`config.mk`:
```
export PLATFORM = ihp-sg13g2
export DESIGN_NAME = ps2_key_event_decoder
export DESIGN_NICKNAME = d
export VERILOG_FILES = /design/src/rtl/ps2_pkg.sv /design/src/rtl/ps2_event_fifo.sv /design/src/rtl/ps2_key_event_decoder.sv
export SDC_FILE = /design/constraint.sdc
export NUM_CORES = 1
export LEC_CHECK = 0
export ABC_AREA = 0
export BUFFER_PORTS_ARGS = -buffer_cell sg13g2_buf_2
export CORE_ASPECT_RATIO = 1.75
export CORE_UTILIZATION = 45
export DETAILED_ROUTE_END_ITERATION = 10
export PLACE_DENSITY = 0.76
export SKIP_CTS_REPAIR_TIMING = 1
export SYNTH_ARGS = -nofsm -noshare
export SYNTH_HDL_FRONTEND = slang
export SYNTH_SLANG_ARGS = --single-unit
export TNS_END_PERCENT = 100
```
`constraint.sdc`:
```
create_clock -name inclock -period 1.65 [get_ports inclock]
set_input_delay 0.2475 -clock inclock [delete_from_list [all_inputs] [get_ports inclock]]
set_output_delay 0.2475 -clock inclock [all_outputs]
set_load 0.02 [all_outputs]
```
`src/rtl/ps2_pkg.sv`:
```
// Shared constants, FSM encoding and event word layout
// for the PS/2 Set-2 key event decoder.
package ps2_pkg;

  localparam logic [7:0] PS2_EXT   = 8'hE0;
  localparam logic [7:0] PS2_BRK   = 8'hF0;
  localparam logic [7:0] PS2_PAUSE = 8'hE1;
  localparam logic [7:0] PS2_ERR0  = 8'h00;
  localparam logic [7:0] PS2_ERR1  = 8'hFF;

  localparam int EV_W = 10;

  typedef enum logic [1:0] {
    ST_IDLE,
    ST_PRE_E0,
    ST_PRE_F0,
    ST_PRE_E0F0
  } ps2_state_e;

  // {ext[9], rel[8], code[7:0]}
  typedef struct packed {
    logic       ext;
    logic       rel;
    logic [7:0] code;
  } ps2_event_t;

  function automatic logic is_prefix(
    input logic [7:0] b
  );
    return (b == PS2_EXT) || (b == PS2_BRK);
  endfunction

endpackage

```
`src/rtl/ps2_event_fifo.sv`:
```
// First-word-fall-through FIFO; head is always on dout.
// A pop frees a slot for a push in the same cycle.
module ps2_event_fifo #(
  parameter int DEPTH  = 8,
  parameter int ADDR_W = 3,
  parameter int W      = 10
) (
  input  logic              inclock,
  input  logic              resetn,
  input  logic              push,
  input  logic [W-1:0]      din,
  input  logic              pop,
  output logic [W-1:0]      dout,
  output logic              full,
  output logic              empty,
  output logic [ADDR_W:0]   count
);

  logic [W-1:0]      mem [DEPTH];
  logic [ADDR_W-1:0] wptr;
  logic [ADDR_W-1:0] rptr;
  logic              do_pop;
  logic              do_push;

  assign full    = (count == (ADDR_W+1)'(DEPTH));
  assign empty   = (count == '0);
  assign do_pop  = pop && !empty;
  assign do_push = push && (!full || do_pop);
  assign dout    = mem[rptr];

  always_ff @(posedge inclock) begin
    if (!resetn) begin
      wptr  <= '0;
      rptr  <= '0;
      count <= '0;
      for (int i = 0; i < DEPTH; i++)
        mem[i] <= '0;
    end else begin
      if (do_push) begin
        mem[wptr] <= din;
        wptr      <= wptr + 1'b1;
      end
      if (do_pop)
        rptr <= rptr + 1'b1;
      if (do_push && !do_pop)
        count <= count + 1'b1;
      else if (do_pop && !do_push)
        count <= count - 1'b1;
    end
  end

endmodule

```
`src/rtl/ps2_key_event_decoder.sv`:
```
// Folds PS/2 Set-2 E0/F0 prefixes into key events,
// filters typematic repeats and queues events in a FIFO.
module ps2_key_event_decoder
  import ps2_pkg::*;
#(
  parameter int DEPTH          = 8,
  parameter int ADDR_W         = 3,
  parameter int TIMEOUT_CYCLES = 2500000,
  parameter int FILTER_REPEAT  = 1
) (
  input  logic            inclock,
  input  logic            resetn,
  input  logic [7:0]      key_data,
  input  logic            key_strobe,
  input  logic            rd_en,
  input  logic            ov_clear,
  output logic            ev_valid,
  output logic [7:0]      ev_code,
  output logic            ev_release,
  output logic            ev_extended,
  output logic [ADDR_W:0] ev_count,
  output logic            overflow,
  output logic            proto_err
);

  localparam int TO_W = $clog2(TIMEOUT_CYCLES + 1);
  localparam logic [TO_W-1:0] TO_LAST =
    TO_W'(TIMEOUT_CYCLES - 1);

  ps2_state_e      state;
  ps2_state_e      state_n;
  logic [TO_W-1:0] to_cnt;
  logic            timeout;
  logic            emit;
  logic            err;
  ps2_event_t      ev_n;

  logic            held_vld;
  logic            held_ext;
  logic [7:0]      held_code;
  logic            ev_match;
  logic            make_hit;

  logic            push;
  logic            pop;
  logic            full;
  logic            empty;
  logic [EV_W-1:0] head;
  ps2_event_t      head_ev;

  always_ff @(posedge inclock) begin
    if (!resetn) state <= ST_IDLE;
    else         state <= state_n;
  end

  assign timeout = (state != ST_IDLE) && !key_strobe
                && (to_cnt == TO_LAST);

  always_comb begin
    state_n = state;
    emit    = 1'b0;
    err     = 1'b0;
    ev_n    = '0;
    ev_n.code = key_data;
    if (key_strobe) begin
      unique case (state)
        ST_IDLE: begin
          unique case (1'b1)
            key_data == PS2_EXT: state_n = ST_PRE_E0;
            key_data == PS2_BRK: state_n = ST_PRE_F0;
            key_data == PS2_ERR0,
            key_data == PS2_ERR1,
            key_data == PS2_PAUSE: ;
            default: emit = 1'b1;
          endcase
        end
        ST_PRE_E0: begin
          unique case (1'b1)
            key_data == PS2_BRK: state_n = ST_PRE_E0F0;
            key_data == PS2_EXT: ;
            default: begin
              emit     = 1'b1;
              ev_n.ext = 1'b1;
              state_n  = ST_IDLE;
            end
          endcase
        end
        ST_PRE_F0: begin
          state_n = ST_IDLE;
          if (is_prefix(key_data)) begin
            err = 1'b1;
          end else begin
            emit     = 1'b1;
            ev_n.rel = 1'b1;
          end
        end
        default: begin
          state_n = ST_IDLE;
          if (is_prefix(key_data)) begin
            err = 1'b1;
          end else begin
            emit     = 1'b1;
            ev_n.ext = 1'b1;
            ev_n.rel = 1'b1;
          end
        end
      endcase
    end else if (timeout) begin
      state_n = ST_IDLE;
      err     = 1'b1;
    end
  end

  // Idle time is only measured while a prefix is pending
  always_ff @(posedge inclock) begin
    if (!resetn)
      to_cnt <= '0;
    else if (key_strobe || timeout || state == ST_IDLE)
      to_cnt <= '0;
    else
      to_cnt <= to_cnt + 1'b1;
  end

  assign ev_match = held_vld
                 && (held_ext == ev_n.ext)
                 && (held_code == ev_n.code);
  assign make_hit = (FILTER_REPEAT != 0)
                 && ev_match && !ev_n.rel;
  assign push     = emit && !make_hit;

  always_ff @(posedge inclock) begin
    if (!resetn) begin
      held_vld  <= 1'b0;
      held_ext  <= 1'b0;
      held_code <= '0;
    end else if (emit) begin
      if (!ev_n.rel && !ev_match) begin
        held_vld  <= 1'b1;
        held_ext  <= ev_n.ext;
        held_code <= ev_n.code;
      end else if (ev_n.rel && ev_match) begin
        held_vld <= 1'b0;
      end
    end
  end

  assign pop = rd_en && !empty;

  ps2_event_fifo #(
    .DEPTH  (DEPTH),
    .ADDR_W (ADDR_W),
    .W      (EV_W)
  ) u_fifo (
    .inclock (inclock),
    .resetn  (resetn),
    .push    (push),
    .din     (ev_n),
    .pop     (pop),
    .dout    (head),
    .full    (full),
    .empty   (empty),
    .count   (ev_count)
  );

  always_ff @(posedge inclock) begin
    if (!resetn)
      overflow <= 1'b0;
    else if (push && full && !pop)
      overflow <= 1'b1;
    else if (ov_clear)
      overflow <= 1'b0;
  end

  always_ff @(posedge inclock) begin
    if (!resetn) proto_err <= 1'b0;
    else         proto_err <= err;
  end

  // Head is forced to zero when empty so outputs never carry stale data
  assign head_ev     = empty ? '0 : ps2_event_t'(head);
  assign ev_valid    = !empty;
  assign ev_code     = head_ev.code;
  assign ev_release  = head_ev.rel;
  assign ev_extended = head_ev.ext;

endmodule

```
* Word-level counts from Yosys, hierarchy flattened
Memories as Yosys holds them, arrays and structs flattened. A register that Yosys moved wholly into a read port is not among the register bits.
Cells that the tools add are included.
** Storage, ports and cells
- Output and inout port bits :: 17
- Memories kept :: 1
- Input port bits :: 13
- Memory bits (writable) :: 80
- Logic and storage cells :: 108
- Register bits :: 46
** Memories
- u_fifo.mem :: depth 8, width 10, read ports 1, clocked after memory_dff 1, wr ports 8, line ps2_event_fifo.sv:19 : logic [W-1:0] mem [DEPTH];
** Cells by class
- Add/sub/neg operators :: 5
- Bitwise operators :: 1
- Multiplexer cells :: 34
- Reductions and logical operators :: 45
- Equality and inequality tests :: 12
** Operator list (number)
- $eq 8x8->1 const B :: 4
- $add 22x1->22 const B :: 1
- $eq 22x22->1 const B :: 1
- $mux 10 :: 2
- $mux 1 :: 17
- $logic_and 1x1->1 :: 15
- $pmux 2 s2 :: 3
- $reduce_bool 2->1 :: 5
- $reduce_or 10->1 :: 1
- $logic_not 1->1 :: 9
- $mux 3 :: 3
- $eq 8x8->1 :: 1
- $logic_not 8->1 :: 1
- $mux 2 :: 4
- $mux 4 :: 2
- $reduce_or 2->1 :: 4
- $add 3x1->3 const B :: 2
- $pmux 1 s2 :: 3
- $reduce_or 5->1 :: 1
- $add 4x1->4 const B :: 1
- $eq 4x4->1 const B :: 1
- $logic_not 4->1 :: 1
- $logic_or 1x1->1 :: 4
- $ne 4x4->1 const B :: 1
- other kinds (9) :: 10

* Depth between registers and ports, before layout
Gate-level depths: netlist (run 1).
- Word-level depth :: 17
- Gate-level depth with buffers :: 10
- Gate-level depth less buffers :: 6

* Modules after synthesis
From an unflattened synthesis (run 1), not the netlist that was laid out.
** Unflattened totals
- Cell total of the unflattened synthesis :: 632
- Area total of the unflattened synthesis :: 12655.3 µm²
** Modules (own cells, without submodules)
- ps2_event_fifo :: area an instance 8984.9 µm², cells an instance 404, instances 1, sequential area each 4556.0 µm²
- ps2_key_event_decoder :: area an instance 3670.5 µm², cells an instance 228, instances 1, sequential area each 1763.6 µm²

* Worst setup path before layout (run 1)
OpenSTA, ideal clock, no wires.
- Path kind :: input -> register
- Start :: in key_data[1]
- End :: reg u_fifo.count[2]
- Setup slack :: 100 ps
- Cell stages on the path :: 9
- Setup time :: 118 ps
- Data arrival time :: 1432 ps
- Required time :: 1532 ps
- Path buffers :: 3
- Cell sequence :: buf_4 > nor4_2 > a21oi_2 > or4_1 > o21ai_1 > buf_4 > buf_16 > mux2_1 > mux2_1
** Between the ends
- Cells in the longest elaborated chain, start to end :: 15
- Elaborated cells on any way between the ends :: 31
- Classes of those cells :: 6 x eq/ne; 10 x mux; 15 x reduce/logical
** Ends and longest elaborated chain
- start, declared :: line ps2_key_event_decoder.sv:13 : input logic [7:0] key_data,
- $eq 8x8->1 (on tied branches)
- $reduce_or 2->1 (no source line) / $logic_or 1x1->1 (equally long branches)
- $mux 1 / $mux 2 (equally long branches) :: line ps2_key_event_decoder.sv:78, ps2_key_event_decoder.sv:99
- $pmux 1 s2 :: line ps2_key_event_decoder.sv:66 : unique case (state)
- $mux 2 :: line ps2_key_event_decoder.sv:65 : if (key_strobe) begin
- $eq 1x1->1 :: line ps2_key_event_decoder.sv:125 : && (held_ext == ev_n.ext)
- $logic_and 1x1->1 :: line ps2_key_event_decoder.sv:125
- $logic_and 1x1->1 :: line ps2_key_event_decoder.sv:126 : && (held_code == ev_n.code);
- $logic_and 1x1->1 :: line ps2_key_event_decoder.sv:128 : && ev_match && !ev_n.rel;
- $logic_not 1->1 :: line ps2_key_event_decoder.sv:129 : assign push = emit && !make_hit;
- $logic_and 1x1->1 * :: line ps2_key_event_decoder.sv:129
- $logic_and 1x1->1 * :: line ps2_event_fifo.sv:28 : assign do_push = push && (!full || do_pop);
- $logic_not 1->1 :: line ps2_event_fifo.sv:47 : else if (do_pop && !do_push)
- $logic_and 1x1->1 :: line ps2_event_fifo.sv:47
- $reduce_bool 2->1 (no source line)
- end signal, assigned :: line ps2_event_fifo.sv:46 : count <= count + 1'b1;
- end signal, assigned :: line ps2_event_fifo.sv:48 : count <= count - 1'b1;
- end, declared :: line ps2_event_fifo.sv:16 : output logic [ADDR_W:0] count
Mark *: on every way between the ends. The rest lies on a longest branch, timed or not.
A chain may end at the register's enable or synchronous reset.

==> impl_metrics.env, run 1 <==
export IMPL_report_final_slew_viol_count=0
export IMPL_n_antenna_cell=0
export IMPL_ys_flop_type="dfrbpq_1"
export IMPL_required_ps=1400
export IMPL_fin_cells=998
export IMPL_crit_type="register to output pin"
export IMPL_path_max_fanout=7
export IMPL_ctsLongestPathBuffers=3
export IMPL_maxSlewHeadroom_pct=86.3
export IMPL_total_power_w=0.00918
export IMPL_fmax_ghz=0.645
export IMPL_crit_cells=5
export IMPL_drt_pass1_iter_count=4
export IMPL_internal_power_w=0.00754
export IMPL_fin_area_sq_um=16200
export IMPL_synth_cells=744
export IMPL_ios=30
export IMPL_yosysSeqAreaShare_pct=48.2
export IMPL_drcViolationCount=0
export IMPL_status="finished, violations left"
export IMPL_worstMarginPinSlew_ps=342
export IMPL_skew_ps=30.0
export IMPL_dp_cells=944
export IMPL_root_buffer="buf_8"
export IMPL_synth_cell_types=34
export IMPL_start_util_pct=45.7
export IMPL_switchingPower_w=0.00163
export IMPL_viasPerCell=6.11
export IMPL_die_area_sq_um=42800
export IMPL_max_stage_delay_ps=260
export IMPL_grt_pass1_vias=6000
export IMPL_critPathTopFamily="buffers and inverters"
export IMPL_grt_overflow=0
export IMPL_grt_pass1_wl_mm=39.2
export IMPL_ys_ff_latch=129
export IMPL_rrSetupSlack_ps=120
export IMPL_reg2reg_depth=9
export IMPL_placed_cell_area_sq_um=14600
export IMPL_hold_class="input pin to register"
export IMPL_final_nets=1012
export IMPL_drt_iter0_drc=383
export IMPL_layout_commonest_cell="tiehi"
export IMPL_drtAntennaViolNets=0
export IMPL_numCtsBuffers=49
export IMPL_violations="fanout limit"
export IMPL_crit_chain="buf_4 > mux4_1 > nand2_1 > a21oi_1 > buf_2"
export IMPL_hold_start="resetn"
export IMPL_vias=6100
export IMPL_p_per_area_nw_per_um2=566
export IMPL_place_hpwl_mm=18.2
export IMPL_ys_warn_count=1
export IMPL_fp_dieW_um=164
export IMPL_drv_fanout=1
export IMPL_cts_tree="done"
export IMPL_htreeDepth=5
export IMPL_synth_area_sq_um=13100
export IMPL_rows=59
export IMPL_routabilityCongestion=0.469
export IMPL_clkTransAtPathRegs_ps=20
export IMPL_p_seq_share_pct=48.0
export IMPL_die_y_um=261
export IMPL_track_usage_pct=7.98
export IMPL_drt_total_wl_mm=24.7
export IMPL_drv_cap=0
export IMPL_whs_path_depth=2
export IMPL_critPathSlowestCell="dfrbpq_2"
export IMPL_worstReg2RegStart="held_code[4]"
export IMPL_setup_viol=0
export IMPL_fill_cells=1503
export IMPL_fin_crit_sh_pct=93.9
export IMPL_p_clk_share_pct=43.9
export IMPL_avgSynthCellArea_sq_um=17.6
export IMPL_arrival_ps=1300
export IMPL_rsz0062_at_grt="yes"
export IMPL_layout_common_cells="tiehi (129), dfrbpq_1 (127), a21oi_1 (105), o21ai_1 (96), buf_1 (84)"
export IMPL_core_area_sq_um=28700
export IMPL_placement_io_buffers=29
export IMPL_p_comb_share_pct=8.1
export IMPL_finalHoldViolCount=0
export IMPL_critPathCaptureType="output pin"
export IMPL_wire_per_inst_um=24.8
export IMPL_p_leak_nw=879
export IMPL_insertion_delay_ps=380
export IMPL_final_util_pct=56.5
export IMPL_clock_sinks=129
export IMPL_vdd_drop_max_mv=15.9
export IMPL_worst_path_buf_inv=2
export IMPL_syn_to_final_growth_pct=23.7
export IMPL_antenna_found_initial=0
export IMPL_sw_frac_of_total_pct=17.8
export IMPL_grt_max_degree=17
export IMPL_drive_gt1_share_pct=12.9
export IMPL_period_needed_ps=1550
export IMPL_nWellTaps=0
export IMPL_worst_setup_path_start_kind="register"
-- stage by stage --
step | hold WS, ps | TNS (ps) | setup slack, ps
6_report | 94.8 | 0 | 101
5_1_grt | 70.9 | -0.952 | -0.952
4_1_cts | 75.8 | -1380 | -170
3_5_place_dp | 299 | -1390 | -98.7
3_3_place_gp | 290 | -430 | -52.4
2_1_floorplan | 279 | 0 | 100
-- routing by layer --
| layer | vias up | global-route usage [%] | routed length (um) |
|---|---|---|---|
| Metal1 | 3157 | - | - |
| Metal2 | 2788 | 22.2 | 14200 |
| Metal3 | 155 | 10.7 | 9240 |
| Metal4 | 0 | 0.0515 | 1250 |
| Metal5 | - | 0 | 0 |
-- flip-flops by register name (all words and copies together) (netlist names), named ones only --
register	cells
held_ext	1
to_cnt	22
u_fifo.mem	80
u_fifo.count	4
proto_err	1
held_vld	1
u_fifo.wptr	3
held_code	8
state	2
u_fifo.rptr	3
overflow	1
-- Yosys cell counts, types with 11 or more instances --
library cell	n	area (sq um)
inv_1	19	103
and2_1	11	99.8
nand4_1	13	142
buf_1	55	399
xor2_1	22	319
or3_1	75	953
o21ai_1	96	871
nand2_1	28	203
nor2_1	41	298
mux4_1	20	762
nand3_1	23	209
dfrbpq_1	129	6320
a21oi_1	105	953
nand2b_1	13	118
-- cell type report --
type	count	area [sq um]	area share (%)
inverters	19	103	0.638
tie cells	129	936	5.78
flip-flops and latches	129	6320	39.0
clock buffers	49	1500	9.28
repair buffers	157	1490	9.19
multi-input cells	514	5850	36.1
clock inverters	1	5.44	0.0336
-- final timing paths --
kind / to
worst min-delay path: u_fifo.count[3]
worst max register to register: u_fifo.mem[0][2]
worst min register to register: u_fifo.mem[6][2]
worst max-delay path: ev_code[5]
-- cells by family after synthesis --
group	after synthesis	synth area share (%)
other cells	1	0.0554
flops	129	48.2
mux	28	6.92
xor+xnor	32	3.54
simple gates	248	19.6
buf+inv	100	7.27
compound gates	206	14.4
-- power by group through the flow --
| stage | sequential [W] | combinational (W) | clock (W) |
|---|---|---|---|
| after floorplan | 0.00441 | 0.000497 | 0 |
| after global placement | 0.00443 | 0.000708 | 0 |
| after detailed placement | 0.00444 | 0.000716 | 0 |
| after CTS | 0.00440 | 0.000722 | 0.00405 |
| after global routing | 0.00441 | 0.000814 | 0.00421 |
| final | 0.00441 | 0.000742 | 0.00403 |
No activity file was read; power rests on OpenSTA's default activity.
==> run 2: changes to the inputs <==
--- a/config.mk
+++ b/config.mk
@@ -8,9 +8,9 @@
 export ABC_AREA = 0
 export BUFFER_PORTS_ARGS = -buffer_cell sg13g2_buf_2
 export CORE_ASPECT_RATIO = 1.75
-export CORE_UTILIZATION = 45
+export CORE_UTILIZATION = 56
 export DETAILED_ROUTE_END_ITERATION = 10
-export PLACE_DENSITY = 0.76
+export PLACE_DENSITY = 0.9
 export SKIP_CTS_REPAIR_TIMING = 1
 export SYNTH_ARGS = -nofsm -noshare
 export SYNTH_HDL_FRONTEND = slang
==> run 2 against run 1 <==
Against the previous run: the run still ends with fanout limit unresolved; total power increased by 0.63%; register-to-register slack worse by 100 ps; critical endpoint is now u_fifo.mem[7][5]; final area is 0.15% higher; die area is 16% lower; largest cell class unchanged; critical path type is now register to register; worst setup slack worse by 84 ps.
==> impl_metrics.env, run 2 (synthesis results as in run 1) <==
export IMPL_status="finished, violations left"
export IMPL_violations="fanout limit"
export IMPL_arrival_ps=1860
export IMPL_grt_pass1_wl_mm=43.7
export IMPL_worst_setup_path_start_kind="register"
export IMPL_layout_commonest_cell="tiehi"
export IMPL_hold_class="input pin to register"
export IMPL_pre_cts_ws_ps=-144
export IMPL_crit_chain="xor2_1 > nor4_2 > nand4_1 > o21ai_1 > buf_8 > buf_8 > buf_8 > buf_2 > buf_1 > o21ai_1 > a21oi_1"
export IMPL_grt_overflow=0
export IMPL_drtAntennaViolNets=0
export IMPL_start_util_pct=56.8
export IMPL_place_hpwl_mm=19.0
export IMPL_total_power_w=0.00924
export IMPL_grt_max_degree=17
export IMPL_p_per_area_nw_per_um2=569
export IMPL_wire_per_inst_um=29.0
export IMPL_required_ps=1870
export IMPL_fin_cells=1000
export IMPL_die_y_um=237
export IMPL_syn_to_final_growth_pct=23.8
export IMPL_setup_viol=0
export IMPL_maxSlewHeadroom_pct=85.2
export IMPL_vdd_drop_max_mv=12.5
export IMPL_critPathSlowestCell="dfrbpq_1"
export IMPL_drt_pass1_iter_count=5
export IMPL_crit_type="register to register"
export IMPL_n_antenna_cell=0
export IMPL_drcViolationCount=0
export IMPL_whs_ps=106
export IMPL_drt_iter0_drc=642
export IMPL_period_needed_ps=1630
export IMPL_fp_dieW_um=151
export IMPL_rows=53
export IMPL_grt_pass1_vias=6313
export IMPL_insertion_delay_ps=370
export IMPL_drv_cap=0
export IMPL_crit_top_cell="buf_8"
export IMPL_drive_gt1_share_pct=13.0
export IMPL_htreeDepth=5
export IMPL_setup_ws_ps=16.4
export IMPL_viasPerCell=6.78
export IMPL_numCtsBuffers=49
export IMPL_drv_fanout=1
export IMPL_root_buffer="buf_8"
export IMPL_path_max_fanout=8
export IMPL_worst_path_buf_inv=5
export IMPL_finalHoldViolCount=0
export IMPL_drt_total_wl_mm=29.0
export IMPL_clkTransAtPathRegs_ps=20
export IMPL_vias=6782
export IMPL_critPathTopFamily="buffers and inverters"
export IMPL_layout_common_cells="tiehi (129), dfrbpq_1 (127), a21oi_1 (105), o21ai_1 (96), buf_1 (89)"
export IMPL_ctsLongestPathBuffers=3
export IMPL_final_nets=1014
export IMPL_placement_io_buffers=29
export IMPL_cts_tree="done"
export IMPL_fmax_ghz=0.612
export IMPL_p_leak_nw=553
export IMPL_top_register="u_fifo.mem"
export IMPL_critPathCaptureType="register"
export IMPL_worstMarginPinSlew_ps=371
export IMPL_skew_ps=16.9
export IMPL_largest_register_ffs=80
export IMPL_antenna_found_initial=0
export IMPL_die_area_sq_um=35800
export IMPL_fin_crit_sh_pct=99.0
export IMPL_core_area_sq_um=23100
export IMPL_reg_top3="u_fifo.mem x80, to_cnt x22, held_code x8"
export IMPL_report_final_slew_viol_count=0
export IMPL_track_usage_pct=10.8
export IMPL_clock_sinks=129
export IMPL_dp_cells=947
export IMPL_nWellTaps=0
export IMPL_max_stage_delay_ps=180
export IMPL_routabilityCongestion=0.476
export IMPL_ios=30
run 2: final cells by class:
cell class / count / area (sq um)
repair buffers: 159 / 1490
clock buffers: 49 / 1500
tie cells: 129 / 936
multi-input cells: 514 / 5870
inverters: 19 / 103
clock inverters: 1 / 5.44
flip-flops and latches: 129 / 6320
fillers: 955 / 6840
run 2: worst register-to-register path, stage by stage, from the launching register on:
cell      delay [ps]
dfrbpq_1         180
xor2_1           110
nor4_2           180
nand4_1          150
o21ai_1          160
buf_8            140
buf_8             90
buf_8             70
buf_2            120
buf_1            100
o21ai_1           80
a21oi_1          120
run 2: routing by layer:
| layer | wire length, um | track usage [%] | vias up |
|---|---|---|---|
| Metal3 | 9600 | 12.8 | 447 |
| Metal1 | - | - | 3166 |
| Metal4 | 3460 | 1.67 | 2 |
| Metal5 | 33 | 0 | - |
| Metal2 | 15900 | 30.8 | 3167 |
run 2: metrics by stage:
stage,TNS (ps),utilization [%],area [sq um]
final,0,70.3,16200
after global routing,-194,70.3,16200
after CTS,-1220,70.0,16200
after detailed placement,-1350,63.5,14600
after global placement,-35.5,63.4,14600
after floorplan,0,-,14000
run 2: power breakdown:
group,switching [W],total [W],internal [W]
clock network,0.00118,0.00406,0.00287
registers,0.0000671,0.00441,0.00435
logic,0.000440,0.000765,0.000325
run 2: path summary, 6_finish.rpt:
kind / from / endpoint / slack, ps / depth (start not counted)
worst max-delay path: held_code[4] / u_fifo.mem[7][5] / 20 / 11
worst min-delay path: key_data[2] / held_code[2] / 110 / 3
worst max register to register: held_code[4] / u_fifo.mem[7][5] / 20 / 11
worst min register to register: u_fifo.mem[4][2] / u_fifo.mem[4][2] / 310 / 2
==> run 3: changes to the inputs <==
--- a/config.mk
+++ b/config.mk
@@ -6,11 +6,11 @@
 export NUM_CORES = 1
 export LEC_CHECK = 0
 export ABC_AREA = 0
-export BUFFER_PORTS_ARGS = -buffer_cell sg13g2_buf_2
 export CORE_ASPECT_RATIO = 1.75
-export CORE_UTILIZATION = 56
+export CORE_UTILIZATION = 57
 export DETAILED_ROUTE_END_ITERATION = 10
-export PLACE_DENSITY = 0.9
+export DONT_BUFFER_PORTS = 1
+export PLACE_DENSITY = 0.89
 export SKIP_CTS_REPAIR_TIMING = 1
 export SYNTH_ARGS = -nofsm -noshare
 export SYNTH_HDL_FRONTEND = slang
==> run 3 against run 2 <==
Against the previous run: the run still ends with fanout limit unresolved; clock power barely moved; core utilization is 0.93 points higher; maximum frequency increased by 3.8%; clock skew up 17 ps; flip-flop and latch count unchanged; largest cell class unchanged; largest power group unchanged.
==> impl_metrics.env, run 3 (synthesis results as in run 1) <==
export IMPL_status="finished, violations left"
export IMPL_violations="fanout limit"
export IMPL_wire_per_inst_um=26.8
export IMPL_fin_cells=974
export IMPL_drt_total_wl_mm=26.1
export IMPL_worst_setup_path_start_kind="register"
export IMPL_vias=6431
export IMPL_nWellTaps=0
export IMPL_layout_common_cells="tiehi (129), dfrbpq_1 (127), a21oi_1 (102), o21ai_1 (96), buf_1 (89)"
export IMPL_grt_overflow=0
export IMPL_die_area_sq_um=35300
export IMPL_critPathCaptureType="output pin"
export IMPL_multi_input_area_sq_um=5880
export IMPL_insertion_delay_ps=380
export IMPL_antenna_found_initial=0
export IMPL_p_seq_share_pct=47.9
export IMPL_total_power_w=0.00919
export IMPL_htreeDepth=5
export IMPL_placement_io_buffers=0
export IMPL_p_leak_nw=522
export IMPL_drive_gt1_share_pct=10.2
export IMPL_internal_power_w=0.00753
export IMPL_vdd_drop_max_mv=8.72
export IMPL_reg_top3="u_fifo.mem x80, to_cnt x22, held_code x8"
export IMPL_rows=52
export IMPL_period_needed_ps=1570
export IMPL_fmax_ghz=0.636
export IMPL_dp_cells=914
export IMPL_switchingPower_w=0.00166
export IMPL_cts_tree="done"
export IMPL_core_area_sq_um=22500
export IMPL_fill_cells=929
export IMPL_ctsLongestPathBuffers=3
export IMPL_sw_frac_of_total_pct=18.0
export IMPL_start_util_pct=58.4
export IMPL_path_max_fanout=8
export IMPL_seq_area_sq_um=6320
export IMPL_final_util_pct=71.3
export IMPL_fin_crit_sh_pct=95.4
export IMPL_grt_pass1_vias=6013
export IMPL_worstMarginPinSlew_ps=548
export IMPL_grt_pass1_wl_mm=40.5
export IMPL_syn_to_final_growth_pct=22.1
export IMPL_setup_viol=0
export IMPL_routabilityCongestion=0.467
export IMPL_clock_sinks=129
export IMPL_placed_cell_area_sq_um=14300
export IMPL_grt_max_degree=17
export IMPL_hold_class="input pin to register"
export IMPL_ios=30
export IMPL_crit_type="register to output pin"
export IMPL_drcViolationCount=0
export IMPL_arrival_ps=1330
export IMPL_fin_area_sq_um=16000
export IMPL_drt_pass1_iter_count=5
export IMPL_drv_fanout=1
export IMPL_numCtsBuffers=49
export IMPL_p_clk_share_pct=44.1
export IMPL_required_ps=1400
export IMPL_skew_ps=33.5
export IMPL_drtAntennaViolNets=0
export IMPL_pre_cts_ws_ps=23.0
export IMPL_finalHoldViolCount=0
export IMPL_setup_ws_ps=76.7
export IMPL_top_register="u_fifo.mem"
export IMPL_layout_commonest_cell="tiehi"
export IMPL_drt_iter0_drc=603
export IMPL_p_comb_share_pct=8.0
export IMPL_largest_register_ffs=80
export IMPL_p_per_area_nw_per_um2=574
export IMPL_place_hpwl_mm=17.8
export IMPL_root_buffer="buf_8"
export IMPL_n_antenna_cell=0
export IMPL_track_usage_pct=10.1
export IMPL_fp_dieW_um=150
export IMPL_viasPerCell=6.60
export IMPL_drv_cap=0
export IMPL_final_nets=988
export IMPL_maxSlewHeadroom_pct=78.2
export IMPL_clkTransAtPathRegs_ps=30
export IMPL_report_final_slew_viol_count=0
export IMPL_die_y_um=236
## run 3: metrics by stage
stage | hold WS, ps | TNS (ps)
floorplan | 279 | 0
global placement | 291 | 0
detailed placement | 294 | 0
CTS | -49.3 | -1540
global route | 9.70 | -208
finish | 1.30 | 0
## run 3: layout make-up
| class | count | share of cell area (%) |
|---|---|---|
| Inverter | 19 | 0.646 |
| Sequential cell | 129 | 39.5 |
| Timing Repair Buffer | 133 | 7.84 |
| Clock buffer | 49 | 9.40 |
| Clock inverter | 1 | 0.0340 |
| Tie cell | 129 | 5.85 |
| Multi-Input combinational cell | 514 | 36.7 |
## run 3: worst max-delay path, cell delays in order, from the launching register on
cell	delay, ps
dfrbpq_1	180
buf_1	160
nor4_2	160
buf_4	160
buf_4	130
a21oi_1	60
buf_2	110
## run 3: power by group through the flow
stage | combinational [W] | clock [W] | sequential [W]
final | 0.000737 | 0.00405 | 0.00440
after CTS | 0.000658 | 0.00405 | 0.00439
after detailed placement | 0.000645 | 0 | 0.00442
after global routing | 0.000797 | 0.00422 | 0.00440
after floorplan | 0.000497 | 0 | 0.00441
after global placement | 0.000632 | 0 | 0.00442
## run 3: final timing paths
kind / from / end / slack [ps] / cells after the start
setup reg to reg: u_fifo.count[3] / u_fifo.mem[4][4] / 80 / 7
setup / recovery: u_fifo.count[2] / ev_code[6] / 80 / 6
hold reg to reg: u_fifo.mem[1][4] / u_fifo.mem[1][4] / 310 / 2
hold / removal: key_data[7] / held_code[7] / 1 / 2
## run 3: per-layer routing
| metal | part of all wire, % | track usage (%) | vias up | wire, um |
|---|---|---|---|---|
| Metal4 | 7.9 | 1.02 | 2 | 2060 |
| Metal3 | 35 | 12.5 | 342 | 9060 |
| Metal5 | 0.065 | 0 | - | 17 |
| Metal2 | 57 | 28.5 | 2971 | 14900 |
| Metal1 | - | - | 3116 | - |
